[src/rtl/dir_step_ctrl.sv]
// Direction/step controller: latches key-encoder direction requests, rejects
// 180-degree reversals, and advances a wrap-around head position on each move tick.
module dir_step_ctrl #(
    parameter int GRID_W   = 32,
    parameter int GRID_H   = 24,
    parameter int XW       = 5,
    parameter int YW       = 5,
    parameter int TICK_DIV = 25_000_000
) (
    input  logic          clk,
    input  logic          rst_n,
    input  logic [1:0]    di,
    input  logic          di_valid,
    input  logic          enable,
    input  logic          restart,
    output logic [XW-1:0] head_x,
    output logic [YW-1:0] head_y,
    output logic [1:0]    heading,
    output logic          step,
    output logic          rev_reject
);

    localparam int CW = (TICK_DIV > 1) ? $clog2(TICK_DIV) : 1;

    localparam logic [1:0] DIR_UP    = 2'b00;
    localparam logic [1:0] DIR_DOWN  = 2'b01;
    localparam logic [1:0] DIR_LEFT  = 2'b10;
    localparam logic [1:0] DIR_RIGHT = 2'b11;

    localparam logic [XW-1:0] X_MID   = XW'(GRID_W / 2);
    localparam logic [XW-1:0] X_MAX   = XW'(GRID_W - 1);
    localparam logic [YW-1:0] Y_MID   = YW'(GRID_H / 2);
    localparam logic [YW-1:0] Y_MAX   = YW'(GRID_H - 1);
    localparam logic [CW-1:0] CNT_MAX = CW'(TICK_DIV - 1);

    // di_valid is a one-cycle strobe with no back-pressure: every strobe is
    // either accepted into pending or dropped with a rev_reject pulse.
    logic [CW-1:0] cnt;
    logic [1:0]    pending;
    logic          is_rev;
    logic          accept;
    logic          tick;
    logic [1:0]    new_dir;
    logic [XW-1:0] nx;
    logic [YW-1:0] ny;

    // Reversal is judged against the committed heading, not against pending.
    assign is_rev  = (di[1] == heading[1]) && (di[0] != heading[0]);
    assign accept  = di_valid && !is_rev;
    assign tick    = enable && (cnt == CNT_MAX);
    assign new_dir = accept ? di : pending;

    always_comb begin
        nx = head_x;
        ny = head_y;
        case (new_dir)
            DIR_UP:    ny = (head_y == '0)    ? Y_MAX : head_y - YW'(1);
            DIR_DOWN:  ny = (head_y == Y_MAX) ? '0    : head_y + YW'(1);
            DIR_LEFT:  nx = (head_x == '0)    ? X_MAX : head_x - XW'(1);
            DIR_RIGHT: nx = (head_x == X_MAX) ? '0    : head_x + XW'(1);
            default: ;
        endcase
    end

    always_ff @(posedge clk or negedge rst_n) begin
        if (!rst_n) begin
            cnt <= '0;
        end else if (restart || !enable) begin
            cnt <= '0;
        end else begin
            cnt <= (cnt == CNT_MAX) ? '0 : cnt + CW'(1);
        end
    end

    always_ff @(posedge clk or negedge rst_n) begin
        if (!rst_n) begin
            head_x     <= X_MID;
            head_y     <= Y_MID;
            heading    <= DIR_RIGHT;
            pending    <= DIR_RIGHT;
            step       <= 1'b0;
            rev_reject <= 1'b0;
        end else if (restart) begin
            head_x     <= X_MID;
            head_y     <= Y_MID;
            heading    <= DIR_RIGHT;
            pending    <= DIR_RIGHT;
            step       <= 1'b0;
            rev_reject <= 1'b0;
        end else begin
            rev_reject <= di_valid && is_rev;
            step       <= tick;
            if (tick) begin
                head_x  <= nx;
                head_y  <= ny;
                heading <= new_dir;
                pending <= new_dir;
            end else if (accept) begin
                pending <= di;
            end
        end
    end

endmodule

[config.mk]
export PLATFORM = asap7
export DESIGN_NAME = dir_step_ctrl
export DESIGN_NICKNAME = d
export VERILOG_FILES = /design/src/rtl/dir_step_ctrl.sv
export SDC_FILE = /design/constraint.sdc
export NUM_CORES = 1
export LEC_CHECK = 0
export BUFFER_PORTS_ARGS = -buffer_cell BUFx2_ASAP7_75t_R
export CAP_MARGIN = 20
export CELL_PAD_IN_SITES_DETAIL_PLACEMENT = 1
export CELL_PAD_IN_SITES_GLOBAL_PLACEMENT = 1
export CORE_MARGIN = 1.2
export CORE_UTILIZATION = 45
export CORNER = WC
export CTS_CLUSTER_SIZE = 16
export DETAILED_ROUTE_END_ITERATION = 7
export PLACE_DENSITY_LB_ADDON = 0.1
export SLEW_MARGIN = 20
export SYNTH_ARGS = -nofsm -noshare
export SYNTH_HDL_FRONTEND = slang
export SYNTH_SLANG_ARGS = --single-unit
export TNS_END_PERCENT = 50
[constraint.sdc]
# times in ps, capacitances in fF
create_clock -name clk -period 1189 [get_ports clk]
set_input_delay 237.8 -clock clk [delete_from_list [all_inputs] [get_ports clk]]
set_output_delay 237.8 -clock clk [all_outputs]
set_load 5 [all_outputs]
# Yosys cells after proc, flatten, opt, wreduce, memory -nomap -nowiden
# Cells that the tools add are included.
dict set report word_totals {
  output_inout_bits 14
  elab_cells 53
  ff_bits 41
}
dict set report classes {
  add_sub_neg 5
  reduce_logical 15
  n_eq_ne 8
  mux 18
}
# operator count
set ops {}
lappend ops {{25-bit two-way mux} 2}
lappend ops {{5-bit two-way mux} 8}
lappend ops {{25-bit by 1-bit adder with 25-bit output, second input constant} 1}
lappend ops {{25-bit == test, second input constant} 1}
lappend ops {{5-bit case mux with 2 select lines} 2}
lappend ops {{5-bit by 1-bit adder with 5-bit output, second input constant} 2}
lappend ops {{5-bit == test, second input constant} 2}
lappend ops {{5-bit zero test} 2}
lappend ops {{5-bit by 1-bit subtractor with 5-bit output, second input constant} 2}
lappend ops {{2-bit two-way mux} 4}
lappend ops {{3-bit nonzero test} 2}
lappend ops {{2-bit == test, second input constant} 2}
lappend ops {{1-bit logical AND} 4}
lappend ops {{2-bit AND reduction} 2}
lappend ops {{2-bit by 1-bit == test with 1-bit output, second input constant} 1}
lappend ops {{1-bit zero test} 2}
lappend ops {{2-bit zero test} 1}
lappend ops {{1-bit two-way mux} 2}
lappend ops {{2-bit nonzero test} 1}
lappend ops {{1-bit == test} 1}
lappend ops {{1-bit logical OR} 1}
lappend ops {{1-bit != test} 1}

# Logic depth before layout (Yosys ltp)
# Gate-level depths: netlist of the first run.
dict set report logic_depth {
  word_depth 9
  ltp_mapped 8
  mapped_depth_nobuf 6
}

# Worst setup path before layout of the first run
# Ideal clock, no wire load.
dict set report synth_path {
  path_type {register to register}
  from {register cnt[0]}
  to {register cnt[20]}
  stages_incl_launch_ff 7
  n_path_buf 0
  t_arrival_ps 578.5
  path_slack_ps 577.2
  period_less_slack_ps 611.8
  setup_ps 33.3
  path_cell_list {DFFASRHQNx1 -> OR5x2 -> OR5x2 -> OR5x2 -> OR4x1 -> XOR2x2 -> AND2x4}
}
dict set report synth_via {
  elab_chain_len 3
}
# element line_no
set synth_lines {}
lappend synth_lines {{from (decl)} 38} ;# logic [CW-1:0] cnt;
lappend synth_lines {{from (signal assigned)} 71} ;# cnt <= (cnt == CNT_MAX) ? '0 : cnt + CW'(1);
lappend synth_lines {{25-bit by 1-bit adder with 25-bit output / 25-bit == test (equally long branches)} 71}
lappend synth_lines {{25-bit two-way mux (*)} 71}
lappend synth_lines {{25-bit two-way mux (*)} 68} ;# end else if (restart || !enable) begin
# Every way passes the cells marked *; elsewhere a longest branch is shown, timed or not.
# A chain may end at the register's enable or synchronous reset.

# Worst setup path after layout of the first run
# Same ends and word-level chain as after synthesis.

==> summary.md, run 1 <==
| Metric | Value |
|---|---|
| Kind of critical path | `reg2reg` |
| Pwr/cell area | `approximately 1100 mW/mm^2` |
| Tcrit/Tclk final | `0.549` |
| Critical path endpoint category | `flop` |
| I/O pin total | `21` |
| Syn Inst Count | `roughly 260` |
| Mapped Area | `36.5 sq um` |
| Worst setup path start | `cnt[0]$_DFF_PN0_` |
| Syn. warnings | `1` |
| Flops & latches, synth | `41` |
| Status | `completed` |
| Drt wl/cell | `roughly 1.8 um` |
| Combinational share of power | `0.183` |
| HP Class | `reg2reg` |
| CTS tree | `done` |
| Initial core utilization | `0.472` |
| Die height | `between 10 and 15 um` |
| Syn Area/Cell | `between 0.1 and 0.15 sq um` |
| Top cells by count, synth | `41 x DFFASRHQNx1, 24 x INVx1, 22 x AND3x1` |
| Final net count | `approximately 320` |
| RePlAce Congestion | `0.532` |
| Worst-margin pin slew | `223 ps` |
| Synth top area share | `0.426` |
| Max_slew headroom | `0.304` |
| Crit-path most repeated cell | `OR5x2` |
| Ant. Diodes | `0` |
| R2R Path Start | `cnt[0]$_DFF_PN0_` |
| Flop pwr share | `0.443` |
| RSZ-0062 raised after global routing | `no` |
| Achievable Freq | `1530 MHz` |
| Drt first pass iters | `3` |
| Power Total | `between 40 and 50 uW` |
| Internal power | `approximately 29 uW` |
| Die ar. | `130 sq um` |
| CTS Sinks | `41` |
| Largest net degree at the start of global routing | `30` |
| Worst path arrival time | `slightly above 700 ps` |
| Post_cts resized | `0` |
| CTS buffer count | `5` |
| Hold Vio Cnt, Final | `0` |
| Min Tclk post-route | `about 650 ps` |
| Prevailing post-synth register cell | `DFFASRHQNx1` |
| CP Max Fanout | `6` |
| Final setup vio count | `0` |
| CP required | `1244 ps` |
| Async set-reset flop share out of synthesis | `1.00` |
| Cts hold-fix bufs | `0` |
| Max Root-Sink Buffers | `2` |
| Post-CTS setup buffer count | `0` |
| DRC marker count from the first detailed-route iteration | `35` |
| Post-Route WL | `between 600 and 700 um` |
| Detail Route Antenna Nets | `0` |
| Switching power | `~16 uW` |
| TNS Setup | `0 ps` |
| Port bufs | `20` |
| Vias in the first global route | `about 2500` |
| Final Skew | `9.53 ps` |
| Main area contributors after synthesis | `DFFASRHQNx1 43%, AND3x1 5.3%, OR3x1 5.0%` |
| DP HPWL | `523 um` |
| Number of max-cap violations | `0` |
| Largest stage delay, worst path | `130 ps` |
| Hold_sp | `head_y[4]$_DFFE_PN0P_` |
| Detailed-route DRC error count | `0` |
| VDD IR max | `0.410 mV` |
| Vias per inst | `between 6 and 7` |
| Unique masters post-synth | `35` |
| Sequential-to-total area share from yosys stat | `0.426` |
| Clock transition at path regs | `slightly above 60 ps` |
| Slew Limit Fails | `0` |
| Synth area leader | `DFFASRHQNx1` |
| GRT Util Overall | `0.0658` |
| Clock power share | `0.374` |
| Count leader, synth | `DFFASRHQNx1` |
| Crit-path slowest cell | `DFFASRHQNx1` |
| H-tree Lvls | `2` |
| Sw frac | `0.356` |
| Worst-Skew Late Latency | `82 ps` |
| Die span in x | `between 10 and 15 um` |
| Ratio of cells with drive above 1 in the final layout | `0.248` |
| Cell Rows | `32` |
| Cells along the critical path | `OR5x2 -> OR5x2 -> OR5x2 -> OR4x1 -> XOR2x2 -> AND2x4` |
| Pleak | `between 0.4 and 0.5 uW` |
| Clk root buf | `BUFx2` |
| Core Area | `slightly below 80 sq um` |
| Area Overhead vs Synth | `14.1%` |
| Global-route wire length before repair | `approximately 1200 um` |
| Remaining global-route overflow | `0` |
| CP startpoint kind | `flop` |
| Via count | `~2500` |
==> sequential cells by signal (all words and copies together) (netlist names) <==
register	count
heading	2
rev_reject	1
step	1
head_y	5
head_x	5
pending	2
cnt	25
==> path summary, 6_finish.rpt <==
kind	endpoint	cells past startpoint	slack (ps)
min in group asynchronous	cnt[8]$_DFF_PN0_	1	150
setup reg to reg	cnt[20]$_DFF_PN0_	6	536
hold reg to reg	head_y[4]$_DFFE_PN0P_	1	82
max in group asynchronous	heading[1]$_DFFE_PN1P_	2	816
hold / removal	head_y[4]$_DFFE_PN0P_	1	82
setup / recovery	cnt[20]$_DFF_PN0_	6	536
==> power groups by stage <==
stage          sequential [uW]  combinational, uW  clock [uW]
2_1_floorplan             20.8               6.70           0
5_1_grt                   20.2               8.88        18.2
4_1_cts                   20.2               8.35        17.3
6_report                  20.1               8.34        17.0
3_5_place_dp              20.8               8.33           0
3_3_place_gp              20.8               8.26           0
==> cells in the final DEF, fill, tap and decap left out, types with 4 or more instances in the layout <==
master and n:
AND2x2 12, OR3x1 21, NAND3x1 6, OR4x1 4, OA21x2 7, BUFx2 26
TIEHIx1 41, AND4x1 13, INVx1 24, NAND2x1 17, DFFASRHQNx1 41, XOR2x2 5
AOI21x1 4, AO21x1 12, AND3x1 22, NOR2x1 10, OAI21x1 11, XNOR2x2 7
OR2x2 5
==> area by class of cell <==
class | count | area [sq um]
Fill cell | 540 | 35.8
Multi-Input combinational cell | 180 | 19.2
Sequential cell | 41 | 15.5
Tap cell | 64 | 1.87
Tie cell | 41 | 1.79
Timing Repair Buffer | 21 | 1.53
Inverter | 24 | 1.05
Clock buffer | 6 | 0.569
Clock inverter | 1 | 0.0729
==> cell families (layout without fill, tap and decap cells) <==
kind of cell,after synthesis,count (layout),share of synthesized area
simple gates,120,120,0.317
buf+inv,33,52,0.0467
flops,41,41,0.426
other cells,1,41,0.00120
xor+xnor,13,13,0.0575
compound gates,47,47,0.152
==> metal layers <==
metal / GRT usage / up-vias / wire (um)
M3: 0.145 / 70 / 375
M2: 0.140 / 1425 / 262
M5: 0.0195 / 0 / 23
M6: 0 / 0 / 0
M4: 0.0132 / 17 / 31
M1: - / 967 / -
M7: 0 / - / 0
==> stage by stage <==
step	utilization	cell area [sq um]	hold slack [ps]	std cells	setup slack (ps)
after floorplan	-	38.3	79.0	295	577
after global placement	0.530	41.0	83.3	371	531
after detailed placement	0.530	41.0	83.9	371	525
after CTS	0.538	41.7	82.1	378	538
after global routing	0.538	41.7	84.0	378	526
final	0.538	41.7	82.0	378	536
==> worst max-delay path: cells and delay by family (launching register included) <==
kind | cells | cell delay, ps
simple gates | 5 | 434
flops | 1 | 130
xor+xnor | 1 | 59
(Power assumes the default switching activity.)
==> run 2: changes to the inputs <==
--- a/config.mk
+++ b/config.mk
@@ -10,7 +10,7 @@
 export CELL_PAD_IN_SITES_DETAIL_PLACEMENT = 1
 export CELL_PAD_IN_SITES_GLOBAL_PLACEMENT = 1
 export CORE_MARGIN = 1.2
-export CORE_UTILIZATION = 45
+export CORE_UTILIZATION = 44
 export CORNER = WC
 export CTS_CLUSTER_SIZE = 16
 export DETAILED_ROUTE_END_ITERATION = 7
==> constraint.sdc (replaced) <==
# times in ps, capacitances in fF
create_clock -name clk -period 595 [get_ports clk]
set_input_delay 119 -clock clk [delete_from_list [all_inputs] [get_ports clk]]
set_output_delay 119 -clock clk [all_outputs]
set_load 5 [all_outputs]
==> summary.md, run 2 (synthesized netlist as in run 1, its figures left out) <==
| Metric | Value |
|---|---|
| FF-to-FF path depth | `6` |
| Crit-path slowest cell | `DFFASRHQNx1` |
| Ant. Diodes | `0` |
| Top Family by Delay on Critical Path | `simple AND/OR/NAND/NOR gates` |
| Clk root buf | `BUFx2` |
| Critical path endpoint category | `flop` |
| Crit path capture | `cnt[20]$_DFF_PN0_` |
| Via count | `approximately 2500` |
| Tcrit/Tclk final | `0.982` |
| Pleak | `between 0.4 and 0.5 uW` |
| Die span in x | `11.5 um` |
| I/O pin total | `21` |
| RePlAce Congestion | `between 0.5 and 0.6` |
| Area Overhead vs Synth | `17.4%` |
| Multi-input logic area | `slightly below 20 sq um` |
| H-tree Lvls | `2` |
| CP startpoint kind | `flop` |
| Number of max-cap violations | `0` |
| R2r setup slk | `approximately 11 ps` |
| Port bufs | `20` |
| Global-route wire length before repair | `between 1000 and 1500 um` |
| Final net count | `about 330` |
| Reg with most FFs | `cnt` |
| Largest stage delay, worst path | `110 ps` |
| Remaining global-route overflow | `0` |
| DP HPWL | `between 500 and 600 um` |
| WL M4 | `25 um` |
| CTS tree | `done` |
| CTS buffer count | `5` |
| CP required | `between 600 and 700 ps` |
| Fill count | `590` |
| Fin util | `0.533` |
| Min Tclk post-route | `584 ps` |
| Sequential Area | `approximately 16 sq um` |
| Drt first pass iters | `3` |
| Max reg flops | `25` |
| Status | `completed` |
| Initial core utilization | `0.455` |
| RSZ-0062 raised after global routing | `no` |
| Cts hold-fix bufs | `0` |
| Final Skew | `roughly 10 ps` |
| Dpl ws | `around 14 ps` |
| CP Max Fanout | `6` |
| Worst path arrival time | `around 640 ps` |
| Pwr/cell area | `roughly 2200 mW/mm^2` |
| Vias per inst | `6.46` |
| Worst setup path start | `cnt[2]$_DFF_PN0_` |
| R2R Path Start | `cnt[2]$_DFF_PN0_` |
| Die ar. | `132 sq um` |
| VDD IR max | `between 0.7 and 0.8 mV` |
| Hold Vio Cnt, Final | `0` |
| Slack of the critical path | `10.7 ps` |
| Largest net degree at the start of global routing | `26` |
| HP Class | `in2reg` |
| Max Root-Sink Buffers | `2` |
| DRC marker count from the first detailed-route iteration | `64` |
| CP Buf/Inv Count | `0` |
| Crit-path most repeated cell | `OR5x2` |
| Core Area | `between 80 and 90 sq um` |
| GRT Util Overall | `0.0647` |
| Kind of critical path | `reg2reg` |
| Largest regs | `cnt x25, head_x x5, head_y x5` |
| Ratio of cells with drive above 1 in the final layout | `0.280` |
| Vias in the first global route | `approximately 2500` |
| CTS Sinks | `slightly above 40` |
| R2r endpoint | `cnt[20]$_DFF_PN0_` |
| Critical path depth in cells | `6` |
| Clock transition at path regs | `about 56 ps` |
| Detail Route Antenna Nets | `0` |
| Detailed-route DRC error count | `0` |
| Wl on M2 | `~280 um` |
| M3 routed WL | `between 300 and 400 um` |
| Most frequent cells in the layout | `41 x DFFASRHQNx1, 41 x TIEHIx1, 40 x BUFx2, 24 x INVx1, 22 x AND3x1` |
| Cells along the critical path | `OR5x2 -> OR5x2 -> OR5x2 -> OR4x1 -> XOR2x2 -> AND2x4` |
| Max_slew headroom | `0.374` |
| Achievable Freq | `around 1700 MHz` |
| Die height | `11.5 um` |
| Final setup vio count | `0` |
| Slew Limit Fails | `0` |
| Worst-Skew Late Latency | `roughly 80 ps` |
| Cell Rows | `33` |
| Drt wl/cell | `around 1.8 um` |
| Worst-margin pin slew | `200 ps` |
| Post-Route WL | `691 um` |
==> run 2: changes by cell type in the layout (fill, tap and decap cells not counted) <==
| cell | previous run | this run |
|---|---|---|
| BUFx2 | 26 | 40 |
| INVx3 | 1 | 0 |
| BUFx10 | 1 | 2 |
==> run 2: timing repair <==
action | 4_1_cts | 5_1_grt
setup endpoints to repair | 0 | 1
resized for setup | 0 | 0
setup buffers | 0 | 2
==> run 2: worst min-delay path by stage <==
stage	end	slack [ps]	startpoint	cells past startpoint
2_1_floorplan	head_x[4]$_DFFE_PN1P_	76	rst_n	0
3_3_place_gp	head_y[4]$_DFFE_PN0P_	82	head_y[4]$_DFFE_PN0P_	1
3_5_place_dp	head_y[4]$_DFFE_PN0P_	82	head_y[4]$_DFFE_PN0P_	1
4_1_cts	rev_reject$_DFF_PN0_	52	di_valid	2
5_1_grt	rev_reject$_DFF_PN0_	48	di_valid	2
6_report	rev_reject$_DFF_PN0_	55	di_valid	2
==> run 2: worst register-to-register path, stage by stage, from the launching register on <==
cell         delay (ps)
DFFASRHQNx1         110
OR5x2                90
OR5x2                91
OR5x2               107
OR4x1                77
XOR2x2               58
AND2x4               27
==> run 2: layout make-up <==
type                       instances  area share
multi-input combinational        180       0.449
clock buffer                       8      0.0197
tie                               41      0.0418
timing repair buffer              34      0.0578
inverter                          24      0.0245
sequential                        41       0.363
tap                               66      0.0449
==> run 2: report_power, final <==
part           switching, uW  total [uW]  internal [uW]
combinational           10.6        16.9           5.96
clock                   20.1        39.1           19.0
sequential             0.745        40.0           39.2
==> run 2: per-stage QoR <==
stage / setup TNS, ps / hold slack, ps / instance area, sq um / std cells / total power [uW]
after global routing: 0 / 47.5 / 42.9 / 394 / 99.8
after detailed placement: 0 / 82.0 / 41.9 / 384 / 58.3
after CTS: 0 / 51.8 / 42.7 / 392 / 97.1
after global placement: 0 / 82.4 / 41.9 / 384 / 58.1
after floorplan: -10.6 / 76.2 / 38.3 / 295 / 54.5
final: 0 / 54.8 / 42.9 / 394 / 96.0
==> run 2: routing by layer <==
layer / GRT usage / vias to the layer above / part of all wire
M6: 0 / 0 / 0
M5: 0.0184 / 0 / 0.027
M1: - / 994 / -
M3: 0.138 / 67 / 0.53
M4: 0.0137 / 20 / 0.036
M2: 0.144 / 1466 / 0.40
M7: 0 / - / 0
==> run 3: changes to the inputs <==
--- a/config.mk
+++ b/config.mk
@@ -7,10 +7,10 @@
 export LEC_CHECK = 0
 export BUFFER_PORTS_ARGS = -buffer_cell BUFx2_ASAP7_75t_R
 export CAP_MARGIN = 20
-export CELL_PAD_IN_SITES_DETAIL_PLACEMENT = 1
-export CELL_PAD_IN_SITES_GLOBAL_PLACEMENT = 1
+export CELL_PAD_IN_SITES_DETAIL_PLACEMENT = 2
+export CELL_PAD_IN_SITES_GLOBAL_PLACEMENT = 2
 export CORE_MARGIN = 1.2
-export CORE_UTILIZATION = 44
+export CORE_UTILIZATION = 37
 export CORNER = WC
 export CTS_CLUSTER_SIZE = 16
 export DETAILED_ROUTE_END_ITERATION = 7
==> summary.md, run 3 (synthesized netlist as in run 1, its figures left out) <==
| Metric | Value |
|---|---|
| Min Tclk post-route | `between 500 and 600 ps` |
| CP startpoint kind | `flop` |
| Final setup vio count | `0` |
| Final hold slack | `just over 50 ps` |
| Slew Limit Fails | `0` |
| Worst path arrival time | `roughly 630 ps` |
| Core Area | `about 96 sq um` |
| CTS tree | `done` |
| DRC marker count from the first detailed-route iteration | `60` |
| CTS Sinks | `41` |
| Drt first pass iters | `2` |
| Port bufs | `20` |
| Pleak | `roughly 0.43 uW` |
| Max Root-Sink Buffers | `2` |
| Number of max-cap violations | `0` |
| Final Skew | `roughly 9.9 ps` |
| Worst-Skew Late Latency | `between 80 and 90 ps` |
| Ratio of cells with drive above 1 in the final layout | `0.283` |
| Die ar. | `between 150 and 200 sq um` |
| Post-Route WL | `roughly 770 um` |
| Die span in x | `around 12 um` |
| Pwr/cell area | `around 2100 mW/mm^2` |
| Clk root buf | `BUFx2` |
| DP HPWL | `approximately 590 um` |
| Largest stage delay, worst path | `about 110 ps` |
| H-tree Lvls | `2` |
| Detailed-route DRC error count | `0` |
| Reg with most FFs | `cnt` |
| GRT Util Overall | `0.0639` |
| CP Max Fanout | `5` |
| CP required | `about 650 ps` |
| Initial core utilization | `0.380` |
| Placed instance count | `a little under 400` |
| Ant. Diodes | `0` |
| Most frequent cells in the layout | `41 x DFFASRHQNx1, 41 x TIEHIx1, 40 x BUFx2, 24 x INVx1, 22 x AND3x1` |
| Area Overhead vs Synth | `17.6%` |
| Crit-path slowest cell | `DFFASRHQNx1` |
| Cts hold-fix bufs | `0` |
| CTS buffer count | `5` |
| Vias in the first global route | `about 2600` |
| Via count | `between 2000 and 3000` |
| RePlAce Congestion | `0.515` |
| Crit-path most repeated cell | `OR5x2` |
| Non-Filler Instances | `between 400 and 500` |
| VDD IR max | `0.748 mV` |
| Die height | `approximately 12 um` |
| Achievable Freq | `1740 MHz` |
| Largest regs | `cnt x25, head_x x5, head_y x5` |
| TNS Setup | `0 ps` |
| Vias per inst | `between 6 and 7` |
| Post-CTS setup buffer count | `0` |
| Global-route wire length before repair | `around 1300 um` |
| Kind of critical path | `reg2reg` |
| Largest net degree at the start of global routing | `31` |
| Max reg flops | `25` |
| HP Class | `in2reg` |
| RSZ-0062 raised after global routing | `no` |
| CP Buf/Inv Count | `0` |
| I/O pin total | `21` |
| Post_cts resized | `0` |
| Tcrit/Tclk final | `0.967` |
| Cell Rows | `36` |
| Final net count | `~340` |
| Top Family by Delay on Critical Path | `simple AND/OR/NAND/NOR gates` |
| Critical path endpoint category | `flop` |
| Max_slew headroom | `0.286` |
| Cells along the critical path | `OR5x2 -> OR5x2 -> OR5x2 -> OR4x1 -> XOR2x2 -> AND2x4` |
| Remaining global-route overflow | `0` |
| Drt wl/cell | `1.92 um` |
| Worst-margin pin slew | `roughly 230 ps` |
| Clock transition at path regs | `roughly 64 ps` |
| Hold Vio Cnt, Final | `0` |
| Detail Route Antenna Nets | `0` |
| Status | `completed` |
-- run 3: changes by cell type in the layout (fill, tap and decap cells not counted) --
cell / previous run / this run
INVx4: 0 / 1
BUFx10: 2 / 0
BUFx8: 0 / 1
INVx3: 0 / 1
-- run 3: layout make-up --
class                   count  area, sq um
clock buffers               6        0.539
clock inverters             2        0.160
fillers                   634         53.1
inverters                  24         1.05
multi-input cells         180         19.2
flip-flops and latches     41         15.5
well taps                  72         2.10
tie cells                  41         1.79
repair buffers             35         2.55
-- run 3: worst paths after layout --
path	from	to	slack, ps	cells after the start
worst min-delay path	di_valid	rev_reject$_DFF_PN0_	51	2
worst max-delay path	cnt[4]$_DFF_PN0_	cnt[20]$_DFF_PN0_	20	6
max in group asynchronous	rst_n	cnt[8]$_DFF_PN0_	371	2
worst max register to register	cnt[4]$_DFF_PN0_	cnt[20]$_DFF_PN0_	20	6
worst min register to register	head_y[4]$_DFFE_PN0P_	head_y[4]$_DFFE_PN0P_	80	1
min in group asynchronous	rst_n	head_x[0]$_DFFE_PN0P_	67	1
-- run 3: report_power, final --
| group | switching [uW] | internal, uW | leakage, uW | total [uW] |
|---|---|---|---|---|
| sequential | 0.769 | 39.2 | 0.0831 | 40.0 |
| combinational | 10.9 | 6.08 | 0.338 | 17.3 |
| clock | 21.9 | 12.5 | 0.0105 | 34.4 |
-- run 3: stage by stage --
stage	cell area, sq um	util	worst slack, ps	total power (uW)
6_report	43.0	0.447	19.6	91.8
4_1_cts	42.9	0.447	6.31	92.7
2_1_floorplan	38.3	-	-10.6	54.5
3_3_place_gp	42.2	0.439	21.8	58.6
3_5_place_dp	42.2	0.439	14.5	58.7
5_1_grt	43.0	0.447	6.39	96.0
-- run 3: worst reg2reg max path: stages, from the launching register on --
cell	delay (ps)
DFFASRHQNx1	107
OR5x2	92
OR5x2	91
OR5x2	102
OR4x1	76
XOR2x2	58
AND2x4	27
-- run 3: routing by layer --
metal / wire [um] / vias up / GRT usage
M4: 28 / 19 / 0.0116
M3: 418 / 68 / 0.145
M7: 0 / - / 0
M1: - / 996 / -
M5: 18 / 0 / 0.0147
M2: 306 / 1535 / 0.136
M6: 0 / 0 / 0
